--- src/rtl/irq_pending_ctrl_if.sv ---
// Consumer-side handshake for irq_pending_ctrl: captured request index with valid/ack.
// The controller drives valid/id (master); the consumer returns ack (slave).
interface irq_pending_ctrl_if;
   logic       irq_valid;
   logic [1:0] irq_id;
   logic       irq_ack;

   modport master (
      output irq_valid,
      output irq_id,
      input  irq_ack
   );

   modport slave (
      input  irq_valid,
      input  irq_id,
      output irq_ack
   );
endinterface

--- src/rtl/irq_pending_ctrl.sv ---
// Edge-detecting sticky request capture ahead of a 4-to-2 priority encoder, presenting the
// encoder's winning index over a valid/ack handshake with an acknowledge timeout.
module irq_pending_ctrl #(
   parameter int unsigned ACK_TIMEOUT = 15
) (
   input  logic              clk,
   input  logic              rst,
   input  logic [3:0]        i_irq_in,
   input  logic [3:0]        i_irq_mask,
   output logic              o_enc_enable,
   output logic [3:0]        o_enc_d_in,
   input  logic [1:0]        i_enc_y,
   output logic              o_timeout,
   output logic [3:0]        o_pending,
   irq_pending_ctrl_if.master bus
);

   localparam int unsigned   CntW    = $clog2(ACK_TIMEOUT + 1);
   localparam logic [CntW-1:0] CntLast = CntW'(ACK_TIMEOUT - 1);
   localparam logic [CntW-1:0] CntOne  = CntW'(1);

   typedef enum logic [1:0] {
      StIdle    = 2'd0,
      StSample  = 2'd1,
      StWaitAck = 2'd2
   } state_e;

   state_e          r_state;
   state_e          w_state_next;

   logic [3:0]      r_irq_prev;
   logic [3:0]      r_pending;
   logic [1:0]      r_irq_id;
   logic            r_irq_valid;
   logic            r_timeout;
   logic [CntW-1:0] r_cnt;

   logic [3:0]      w_rise;
   logic [3:0]      w_masked;
   logic            w_any;
   logic            w_ack_ok;
   logic            w_expire;
   logic [3:0]      w_clr;

   assign w_rise   = i_irq_in & ~r_irq_prev;
   assign w_masked = r_pending & i_irq_mask;
   assign w_any    = |w_masked;
   assign w_ack_ok = (r_state == StWaitAck) && bus.irq_ack;
   // An ack in the final valid cycle takes precedence over the timeout.
   assign w_expire = (r_state == StWaitAck) && !bus.irq_ack && (r_cnt == CntLast);

   always_comb begin
      w_clr = 4'b0000;
      if (w_ack_ok) begin
         w_clr[r_irq_id] = 1'b1;
      end
   end

   // State register
   always_ff @(posedge clk) begin
      if (rst) begin
         r_state <= StIdle;
      end else begin
         r_state <= w_state_next;
      end
   end

   // Next-state logic
   always_comb begin
      w_state_next = r_state;
      case (r_state)
         StIdle: begin
            if (w_any) begin
               w_state_next = StSample;
            end
         end
         StSample: begin
            w_state_next = w_any ? StWaitAck : StIdle;
         end
         StWaitAck: begin
            if (w_ack_ok || w_expire) begin
               w_state_next = StIdle;
            end
         end
         default: begin
            w_state_next = StIdle;
         end
      endcase
   end

   // Output logic
   always_comb begin
      o_enc_enable = (r_state == StSample);
   end

   always_ff @(posedge clk) begin
      if (rst) begin
         r_irq_prev  <= 4'b0000;
         r_pending   <= 4'b0000;
         r_irq_id    <= 2'd0;
         r_irq_valid <= 1'b0;
         r_timeout   <= 1'b0;
         r_cnt       <= '0;
      end else begin
         r_irq_prev <= i_irq_in;
         // Set wins over clear on the same bit.
         r_pending  <= (r_pending & ~w_clr) | w_rise;
         r_timeout  <= w_expire;
         case (r_state)
            StSample: begin
               if (w_any) begin
                  r_irq_id    <= i_enc_y;
                  r_irq_valid <= 1'b1;
                  r_cnt       <= '0;
               end
            end
            StWaitAck: begin
               if (w_ack_ok || w_expire) begin
                  r_irq_valid <= 1'b0;
               end else begin
                  r_cnt <= r_cnt + CntOne;
               end
            end
            default: begin
            end
         endcase
      end
   end

   assign o_enc_d_in    = w_masked;
   assign o_pending     = r_pending;
   assign o_timeout     = r_timeout;
   assign bus.irq_valid = r_irq_valid;
   assign bus.irq_id    = r_irq_id;

endmodule

--- src/flat_wrapper.sv ---
// flat-port wrapper written by rule: the top's interface ports become plain ports
module irq_pending_ctrl_flat 
#(
   parameter int unsigned ACK_TIMEOUT = 15
)
  (clk, rst, i_irq_in, i_irq_mask, o_enc_enable, o_enc_d_in, i_enc_y, o_timeout, o_pending, bus_irq_valid, bus_irq_id, bus_irq_ack);
  irq_pending_ctrl_if bus_i ();
  input  logic clk;
  input  logic rst;
  input  logic [3:0] i_irq_in;
  input  logic [3:0] i_irq_mask;
  output logic o_enc_enable;
  output logic [3:0] o_enc_d_in;
  input  logic [1:0] i_enc_y;
  output logic o_timeout;
  output logic [3:0] o_pending;
  output wire logic [$bits(bus_i.irq_valid)-1:0] bus_irq_valid;
  output wire logic [$bits(bus_i.irq_id)-1:0] bus_irq_id;
  input wire logic [$bits(bus_i.irq_ack)-1:0] bus_irq_ack;
  assign bus_irq_valid = bus_i.irq_valid;
  assign bus_irq_id = bus_i.irq_id;
  assign bus_i.irq_ack = bus_irq_ack;
  irq_pending_ctrl #(.ACK_TIMEOUT(ACK_TIMEOUT)) u_core (.clk(clk), .rst(rst), .i_irq_in(i_irq_in), .i_irq_mask(i_irq_mask), .o_enc_enable(o_enc_enable), .o_enc_d_in(o_enc_d_in), .i_enc_y(i_enc_y), .o_timeout(o_timeout), .o_pending(o_pending), .bus(bus_i));
endmodule
--- config.mk ---
export PLATFORM = ihp-sg13g2
export DESIGN_NAME = irq_pending_ctrl_flat
export DESIGN_NICKNAME = d
export VERILOG_FILES = /design/src/rtl/irq_pending_ctrl_if.sv /design/src/rtl/irq_pending_ctrl.sv /design/src/flat_wrapper.sv
export SDC_FILE = /design/constraint.sdc
export NUM_CORES = 1
export LEC_CHECK = 0
export ABC_AREA = 1
export BUFFER_PORTS_ARGS = -buffer_cell sg13g2_buf_2
export CAP_MARGIN = 20
export CORE_MARGIN = 20
export CORE_UTILIZATION = 34
export CTS_BUF_LIST = sg13g2_buf_8
export CTS_CLUSTER_DIAMETER = 150
export DETAILED_ROUTE_END_ITERATION = 12
export SYNTH_ARGS = -nofsm -noshare
export SYNTH_HDL_FRONTEND = slang
export SYNTH_SLANG_ARGS = --single-unit
--- constraint.sdc ---
create_clock -name clk -period 0.9 [get_ports clk]
set_input_delay 0.045 -clock clk [delete_from_list [all_inputs] [get_ports clk]]
set_output_delay 0.045 -clock clk [all_outputs]
set_load 0.005 [all_outputs]
==> results.yml, run 1 <==
detailed_routing:
  drt-total-wl_mm: 3.14
  vias: 772
  highest_layer: "Metal4"
  wl_per_cell_um: 19.1
  dr_wl_metal3_mm: 1.23
  route.detailed.drc: 0
  first_iter_violations: 28
  viasPerCell: 4.71
  antenna_left: 0
  wl_metal2_mm: 1.86
  metal4_wirelength_um: 42
  first_pass_iters: 4
clock_network:
  cts.reportedPaths.clkPinSlew_ns: 0.03
  cts_root_buf: "buf_8"
  cts_buffer_depth: 2
  cts_num_sinks: 18
  h-tree-depth: 2
  cts_buffers: 5
  clk_latency_ns: 0.14
  cts_tree: "done"
setup_path:
  worst_setup_path_start_kind: "register"
  slowest_stage: "dfrbpq_2"
  path_cells: "inv_4, nand2_2, nor2_2, nand2_2, nand3_1, buf_4, nand3_1, a21oi_2"
  crit_path_end_kind: "register"
  critPathRequiredTime_ns: 0.91
  critPathBufInv: 2
  worstPathMaxFanout: 6
  setup.worst_path.class: "reg2reg"
  cp_data_arrival_time_ns: 0.88
  startpoint: "u_core.r_state[0]$_SDFFE_PP0P_"
  slowest_delay_ns: 0.19
  path_delay_family: "simple AND/OR/NAND/NOR gates"
  r2r_start: "u_core.r_state[0]$_SDFFE_PP0P_"
floorplan:
  well_tap_count: 0
  coreArea_sq_mm: 0.00432
  die_area_sq_mm: 0.0116
  fp.dieW_um: 108
  num_rows: 17
  initial_utilization_pct: 36.1
  die-height_um: 108
  boundaryPins: 26
pwr:
  clkPwrFrac_pct: 32.0
  power.internal_w: 0.00165
  p_sw_share_pct: 17.2
  p_seq_share_pct: 58.0
  p_sw_w: 0.000344
  powerDensity_mw_per_mm2: 891
  irDropWorstVdd_mv: 8.90
  leakagePower_nw: 139
  pwr-share-comb_pct: 10.1
synth:
  synth_compound_area_share_pct: 10.4
  synth_area_leader_cell: "dfrbpq_1"
  synthMuxAreaShare_pct: 0
  synth_ff_type: "dfrbpq_1"
  yosysWarnings: 1
  yosysMostFrequentCell: "dfrbpq_1"
  synth_area_per_cell_sq_um: 16.1
  synthSimpleGateAreaFrac_pct: 25.7
  synth_comb_area_leader: "simple AND/OR/NAND/NOR gates"
  synthXorXnorAreaFrac_pct: 0.931
  syn_inst: 97
  yosys.cell_types.count: 22
  synth_seq_cells: 18
  synth.top_cell.area_share_pct: 56.6
  synth_area_leaders: "dfrbpq_1, nand2_1, o21ai_1"
  yosysSeqAreaShare_pct: 56.6
  synth.cell_area_sq_mm: 0.00156
  synth_common_cells: "dfrbpq_1, nand2_1, inv_1"
sta:
  fin_tns_setup_ns: 0
  drv_fanout: 0
  setup_slack_ns: 0.0357
  min_period_ns: 0.864
  finClkSkew_ns: 0.00220
  setup_violations: 0
  fin_crit_sh_pct: 96.0
  grt_setup_unrepaired: "yes"
  finalHoldViolations: 0
  max_freq_mhz: 1160
  tightest_slew_ns: 0.185
  slew_violations: 0
  slew-limit-headroom_pct: 92.6
global_routing:
  grt_pass1_vias: 812
  overflow: 0
  grt_pass1_wl_mm: 4.78
  grt.total_usage_pct: 4.05
  antenna_found_initial: 0
  grt_start_max_net_pins: 9
final_layout:
  fin_nets: 177
  drive_gt1_share_pct: 33.5
  diodes: 0
  syn2layout_area_growth_pct: 43.9
job:
  maxCapViolCount: 0
placement:
  routabilityCongestion: 0.473
  portBuffers: 25
  dp_slack_ns: 0.00247
  hpwl_mm: 2.47
worst_hold_path:
  hold_path.class: "in2reg"
  hp-start: "rst"
status:
  status: "completed"
## placed cells by master (no fill, tap or decap)
cell type / count
nand2_2: 9
buf_8: 6
nor2b_1: 5
nor3_1: 3
nor2_2: 2
buf_1: 16
xnor2_1: 1
nand2_1: 10
o21ai_1: 8
nand3_1: 6
nor2_1: 3
dfrbpq_1: 17
nand4_1: 1
nand2b_2: 1
tiehi: 18
buf_2: 27
nor3_2: 1
inv_1: 12
a22oi_1: 1
and2_2: 1
inv_4: 2
nand2b_1: 3
dfrbpq_2: 1
a21oi_2: 4
buf_4: 1
a21oi_1: 4
nor4_1: 1
## area by class of cell
| class | instances | area (sq um) |
|---|---|---|
| fill | 271 | 2080 |
| timing repair buffer | 45 | 399 |
| multi-input combinational | 64 | 624 |
| clock inverter | 2 | 10.9 |
| sequential | 18 | 884 |
| tie | 18 | 131 |
| clock buffer | 5 | 118 |
| inverter | 12 | 76.2 |
## cell families after synthesis
kind of cell / Yosys count
xor gates and xnor gates: 1
other: 1
AOI/OAI and AO/OA: 17
DFF: 18
and+or+nand+nor: 46
buffers and inverters: 14
## what timing repair did
action / 4_1_cts / 5_1_grt
setup buffers: 1 / 1
pin swaps: 0 / 5
endpoints found under the hold margin: 0 / 0
gates resized for setup: 1 / 13
hold buffers: 0 / 0
setup endpoints to repair: 4 / 8
## layer usage
metal	vias to the layer above	track usage (%)
Metal1	443	-
Metal2	325	10.8
Metal3	4	5.99
Metal4	0	0
Metal5	-	0
## worst paths after layout
check / to / depth (start not counted) / slack [ns]
worst max-delay path: u_core.r_cnt[2]$_SDFFE_PP0P_ / 8 / 0.04
worst min-delay path: u_core.r_irq_prev[1]$_SDFF_PP0_ / 2 / 0.06
worst max register to register: u_core.r_cnt[2]$_SDFFE_PP0P_ / 8 / 0.04
worst min register to register: u_core.o_pending[1]$_SDFF_PP0_ / 2 / 0.30
## metrics by stage
step	cell area [sq um]	util [%]	hold slack, ns	power, W	instances
2_1_floorplan	1680	-	0.106	0.00125	114
3_3_place_gp	2040	47.2	0.203	0.00134	155
3_5_place_dp	2040	47.2	0.208	0.00135	155
4_1_cts	2190	50.6	0.0595	0.00199	163
5_1_grt	2240	51.9	0.0580	0.00206	164
6_report	2240	51.9	0.0621	0.00200	164
## sequential cells by signal, indices dropped and copies added, names as in the netlist
signal and flops:
u_core.o_pending 4, u_core.r_cnt 4, u_core.r_irq_prev 4, u_core.bus.irq_id 2, u_core.r_state 2, u_core.bus.irq_valid 1, u_core.o_timeout 1
## power by group through the flow
stage          combinational [W]  clock (W)  sequential, W
2_1_floorplan          0.0000836          0        0.00117
3_3_place_gp            0.000180          0        0.00116
3_5_place_dp            0.000184          0        0.00116
4_1_cts                 0.000190   0.000644        0.00116
5_1_grt                 0.000225   0.000672        0.00116
6_report                0.000201   0.000638        0.00116
Power figures use the tool's default switching activity.
==> inputs of run 2 (changes only) <==
--- a/config.mk
+++ b/config.mk
@@ -13,6 +13,7 @@
 export CTS_BUF_LIST = sg13g2_buf_8
 export CTS_CLUSTER_DIAMETER = 150
 export DETAILED_ROUTE_END_ITERATION = 12
+export MAX_ROUTING_LAYER = Metal4
 export SYNTH_ARGS = -nofsm -noshare
 export SYNTH_HDL_FRONTEND = slang
 export SYNTH_SLANG_ARGS = --single-unit
==> run 2 against run 1 <==
  * Core utilization did not move
  * Hold slack about the same
  * First-iteration DRC count grew 43%
  * Critical path depth down 2
==> results.yml, run 2 (synthesis results as in run 1) <==
status:
  status: "completed"
global_routing:
  grt_start_max_net_pins: 9
  grt.total_usage_pct: 5.64
  antenna_found_initial: 0
  grt_pass1_vias: 819
  overflow: 0
  grt_pass1_wl_mm: 4.78
setup_path:
  slowest_stage: "dfrbpq_1"
  setup.worst_path.class: "reg2reg"
  path_delay_family: "simple AND/OR/NAND/NOR gates"
  critPathBufInv: 1
  r2r_cells: 6
  worstPathMaxFanout: 8
  crit_path_end_kind: "register"
  path_cells: "nand2_1, nand2_2, o21ai_1, buf_8, nand3_1, a21oi_2"
  critPathRequiredTime_ns: 0.91
  cp_num_cells: 6
  worst_setup_path_start_kind: "register"
  slowest_delay_ns: 0.19
  cp_data_arrival_time_ns: 0.87
pwr:
  p_sw_w: 0.000339
  power.internal_w: 0.00165
  irDropWorstVdd_mv: 8.90
  p_sw_share_pct: 17.0
  leakagePower_nw: 139
  p_total_w: 0.00199
  p_seq_share_pct: 58.1
  clkPwrFrac_pct: 31.8
  powerDensity_mw_per_mm2: 888
  pwr-share-comb_pct: 10.1
sta:
  min_period_ns: 0.860
  finClkSkew_ns: 0.00220
  slew_violations: 0
  hold_ws_ns: 0.0622
  finalHoldViolations: 0
  tightest_slew_ns: 0.186
  grt_setup_unrepaired: "yes"
  setup_violations: 0
  setup_slack_ns: 0.0400
  fin_crit_sh_pct: 95.6
  slew-limit-headroom_pct: 92.6
  max_freq_mhz: 1160
  drv_fanout: 0
detailed_routing:
  dr_wl_metal3_mm: 1.20
  vias: 762
  first_pass_iters: 4
  wl_per_cell_um: 18.9
  metal4_wirelength_um: 38
  route.detailed.drc: 0
  wl_metal2_mm: 1.86
  antenna_left: 0
  drt-total-wl_mm: 3.10
  viasPerCell: 4.65
  first_iter_violations: 40
final_layout:
  drive_gt1_share_pct: 33.5
  final_common_cell: "buf_2"
  diodes: 0
  fin_nets: 177
  syn2layout_area_growth_pct: 43.9
  final_cell_mix: "buf_2, tiehi, dfrbpq_1, buf_1, inv_1"
  fillers: 271
  finalNonFillerCells: 164
worst_hold_path:
  hold_path_depth: 2
  hold_path.class: "in2reg"
clock_network:
  cts_buffers: 5
  cts.reportedPaths.clkPinSlew_ns: 0.03
  cts_num_sinks: 18
  clk_latency_ns: 0.14
  cts_buffer_depth: 2
  cts_root_buf: "buf_8"
  cts_tree: "done"
  h-tree-depth: 2
floorplan:
  die-height_um: 108
  die_area_sq_mm: 0.0116
  well_tap_count: 0
  initial_utilization_pct: 36.1
  coreArea_sq_mm: 0.00432
  boundaryPins: 26
  num_rows: 17
  fp.dieW_um: 108
placement:
  routabilityCongestion: 0.585
  dp.cells: 155
  dp_slack_ns: 0.00247
  portBuffers: 25
  hpwl_mm: 2.47
job:
  maxCapViolCount: 0
-- run 2: per-stage QoR --
step | setup TNS, ns | utilization (%) | cell area [sq um]
final | 0 | 51.9 | 2240
after detailed placement | 0 | 47.2 | 2040
after global placement | 0 | 47.2 | 2040
after CTS | 0 | 50.6 | 2190
after global routing | -0.0904 | 51.9 | 2240
after floorplan | 0 | - | 1680
-- run 2: area by class of cell --
| type | count | area [sq um] | share of cell area [%] |
|---|---|---|---|
| tie | 18 | 131 | 5.83 |
| clock buffer | 5 | 118 | 5.26 |
| inverter | 12 | 76.2 | 3.40 |
| multi-input combinational | 64 | 624 | 27.8 |
| clock inverter | 2 | 10.9 | 0.485 |
| sequential | 18 | 884 | 39.4 |
| timing repair buffer | 45 | 399 | 17.8 |
-- run 2: worst paths after layout --
path | to | slack (ns) | start
worst max-delay path | u_core.r_cnt[2]$_SDFFE_PP0P_ | 0.04 | u_core.o_pending[0]$_SDFF_PP0_
worst min register to register | u_core.o_pending[1]$_SDFF_PP0_ | 0.30 | u_core.r_irq_prev[1]$_SDFF_PP0_
worst max register to register | u_core.r_cnt[2]$_SDFFE_PP0P_ | 0.04 | u_core.o_pending[0]$_SDFF_PP0_
worst min-delay path | u_core.r_irq_prev[1]$_SDFF_PP0_ | 0.06 | rst
-- run 2: layer usage --
layer	vias to the layer above	part of all wire (%)	global-route usage, %
Metal3	4	39	5.99
Metal1	444	-	-
Metal5	-	0	-
Metal4	0	1.2	0
Metal2	314	60	10.8
-- run 2: what timing repair did --
item | CTS | global route
pin swaps | 0 | 5
resized for setup | 1 | 13
endpoints found under the setup margin | 4 | 8
hold buffers | 0 | 0
setup buffers | 1 | 1
-- run 2: power groups by stage --
stage           logic, W  clock network [W]  registers [W]
3_3_place_gp    0.000180                  0        0.00116
3_5_place_dp    0.000184                  0        0.00116
4_1_cts         0.000190           0.000644        0.00116
6_report        0.000201           0.000634        0.00116
2_1_floorplan  0.0000836                  0        0.00117
5_1_grt         0.000225           0.000672        0.00116
==> inputs of run 3 (changes only) <==
--- a/config.mk
+++ b/config.mk
@@ -5,9 +5,9 @@
 export SDC_FILE = /design/constraint.sdc
 export NUM_CORES = 1
 export LEC_CHECK = 0
-export ABC_AREA = 1
 export BUFFER_PORTS_ARGS = -buffer_cell sg13g2_buf_2
 export CAP_MARGIN = 20
+export CORE_ASPECT_RATIO = 1.2
 export CORE_MARGIN = 20
 export CORE_UTILIZATION = 34
 export CTS_BUF_LIST = sg13g2_buf_8
==> run 3 against run 2 <==
  * Flip-flop and latch count unchanged
  * Critical path depth is 2 lower
  * Hold slack improved by 0.0030 ns
  * Fmax is 0.85% higher
  * Routed wire length shrank 1.7%
  * Clock power is 0.6% higher
  * Core utilization decreased by 4.5 points
  * Worst setup slack better by 0.0072 ns
  * Critical endpoint is now u_core.bus.irq_id[1]$_SDFFE_PP0P_
  * Critical path type unchanged
==> results.yml, run 3 <==
sta:
  fin_crit_sh_pct: 94.7
  slew_violations: 0
  max_freq_mhz: 1170
  min_period_ns: 0.853
  finClkSkew_ns: 0.00190
  setup_violations: 0
  tightest_slew_ns: 0.148
  fin_tns_setup_ns: 0
  grt_setup_unrepaired: "no"
  finalHoldViolations: 0
  slew-limit-headroom_pct: 94.1
  setup_slack_ns: 0.0473
  drv_fanout: 0
synth:
  yosysSeqAreaShare_pct: 55.7
  synth_area_per_cell_sq_um: 17.8
  yosys.cell_types.count: 27
  yosysMostFrequentCell: "dfrbpq_1"
  syn_inst: 89
  synth_area_leader_cell: "dfrbpq_1"
  synth_area_leaders: "dfrbpq_1, a21oi_1, and2_1"
  synth.top_cell.area_share_pct: 55.7
  synth.cell_area_sq_mm: 0.00158
  yosysWarnings: 1
  synth_common_cells: "dfrbpq_1, a21oi_1, and2_1, inv_1, nor2b_1"
  synth_ff_type: "dfrbpq_1"
  synth_seq_cells: 18
detailed_routing:
  viasPerCell: 5.00
  wl_per_cell_um: 20.8
  metal4_wirelength_um: 77
  antenna_left: 0
  vias: 730
  first_iter_violations: 53
  drt-total-wl_mm: 3.04
  dr_wl_metal3_mm: 1.13
  route.detailed.drc: 0
  first_pass_iters: 4
  wl_metal2_mm: 1.84
status:
  status: "completed"
placement:
  routabilityCongestion: 0.606
  hpwl_mm: 2.37
  dp_slack_ns: 0.0272
  portBuffers: 25
floorplan:
  coreArea_sq_mm: 0.00445
  boundaryPins: 26
  die_area_sq_mm: 0.0117
  fp.dieW_um: 102
  die-height_um: 115
  well_tap_count: 0
  initial_utilization_pct: 35.6
  num_rows: 19
pwr:
  powerDensity_mw_per_mm2: 913
  irDropWorstVdd_mv: 8.37
  leakagePower_nw: 156
clock_network:
  clk_latency_ns: 0.14
  cts.reportedPaths.clkPinSlew_ns: 0.03
  cts_buffers: 5
  cts_buffer_depth: 2
  cts_num_sinks: 18
  cts_root_buf: "buf_8"
  h-tree-depth: 2
  hold_buffers: 0
  cts_tree: "done"
final_layout:
  fin_nets: 159
  final_cell_mix: "buf_2, tiehi, dfrbpq_1, buf_1, inv_1"
  final_common_cell: "buf_2"
  syn2layout_area_growth_pct: 33.3
  drive_gt1_share_pct: 26.7
  diodes: 0
setup_path:
  setup.worst_path.class: "reg2reg"
  critPathRequiredTime_ns: 0.92
  cp_data_arrival_time_ns: 0.87
  worstPathMaxFanout: 8
  worst_setup_path_start_kind: "register"
  crit_path_end_kind: "register"
job:
  maxCapViolCount: 0
global_routing:
  grt_pass1_wl_mm: 4.91
  grt_pass1_vias: 753
  grt.total_usage_pct: 5.70
  antenna_found_initial: 0
  overflow: 0
  grt_start_max_net_pins: 9
worst_hold_path:
  hold_path.class: "in2reg"
## run 3: cell types whose count changed in the layout (fill, tap and decap cells not counted), sizes merged, moves of 2 or more
cell	previous run	this run
nand3b	0	3
a22oi	1	4
nor4	1	3
inv	14	9
mux2	0	2
nor2b	5	8
buf	50	42
nor2	5	3
nand2	19	4
nand3	6	2
nor3	4	2
o21ai	8	4
and2	1	7
## run 3: worst paths after layout
path | start | end | slack, ns | depth (start not counted)
max | u_core.o_pending[0]$_SDFF_PP0_ | u_core.bus.irq_id[1]$_SDFFE_PP0P_ | 0.05 | 4
max reg2reg | u_core.o_pending[0]$_SDFF_PP0_ | u_core.bus.irq_id[1]$_SDFFE_PP0P_ | 0.05 | 4
min reg2reg | u_core.r_state[1]$_SDFFE_PP0P_ | u_core.r_state[0]$_SDFFE_PP0P_ | 0.28 | 1
min | i_irq_in[1] | u_core.r_irq_prev[1]$_SDFF_PP0_ | 0.07 | 2
## run 3: power breakdown
group          switching [W]  total (W)  internal [W]
clock               0.000223   0.000638      0.000415
sequential         0.0000152    0.00114       0.00113
combinational      0.0000677   0.000141     0.0000736
## run 3: per-stage QoR
step / instances / utilization [%] / power, W / hold slack, ns / cell area, sq um
CTS: 140 / 46.3 / 0.00193 / 0.0592 / 2060
finish: 146 / 47.4 / 0.00192 / 0.0653 / 2110
detailed placement: 133 / 43.4 / 0.00128 / 0.208 / 1930
global route: 146 / 47.4 / 0.00200 / 0.0663 / 2110
floorplan: 106 / - / 0.00123 / 0.135 / 1710
global placement: 133 / 43.4 / 0.00128 / 0.207 / 1930
## run 3: cell type report
class                      instances  area, sq um
clock buffer                       5          118
sequential                        18          889
fill                             265         2340
clock inverter                     2         10.9
tie                               18          131
multi-input combinational         59          608
timing repair buffer              37          314
inverter                           7         38.1
## run 3: kinds of logic (layout without fill, tap and decap cells)
family / Yosys count / in the layout / synth area share [%]
other: 1 / 18 / 0.459
XOR/XNOR: 1 / 1 / 0.918
AO/OA/AOI/OAI: 17 / 17 / 10.9
multiplexers: 2 / 2 / 2.29
flip-flops: 18 / 18 / 55.7
AND/OR/NAND/NOR: 39 / 39 / 24.3
buffers and inverters: 11 / 51 / 5.39
## run 3: what timing repair did
| item | CTS | global route |
|---|---|---|
| gates resized for setup | 0 | 4 |
| setup buffers | 0 | 6 |
| setup endpoints to repair | 0 | 7 |
## run 3: per-layer routing
metal	GRT usage [%]	share of wire, %
Metal5	-	0
Metal4	0	2.5
Metal3	5.13	37
Metal2	12.2	60
## run 3: critical path, cell delays in order, from the launching register on
cell and delay (ns):
dfrbpq_2 0.19, a22oi_1 0.11, a21o_2 0.19, mux2_1 0.18, nor2b_1 0.07
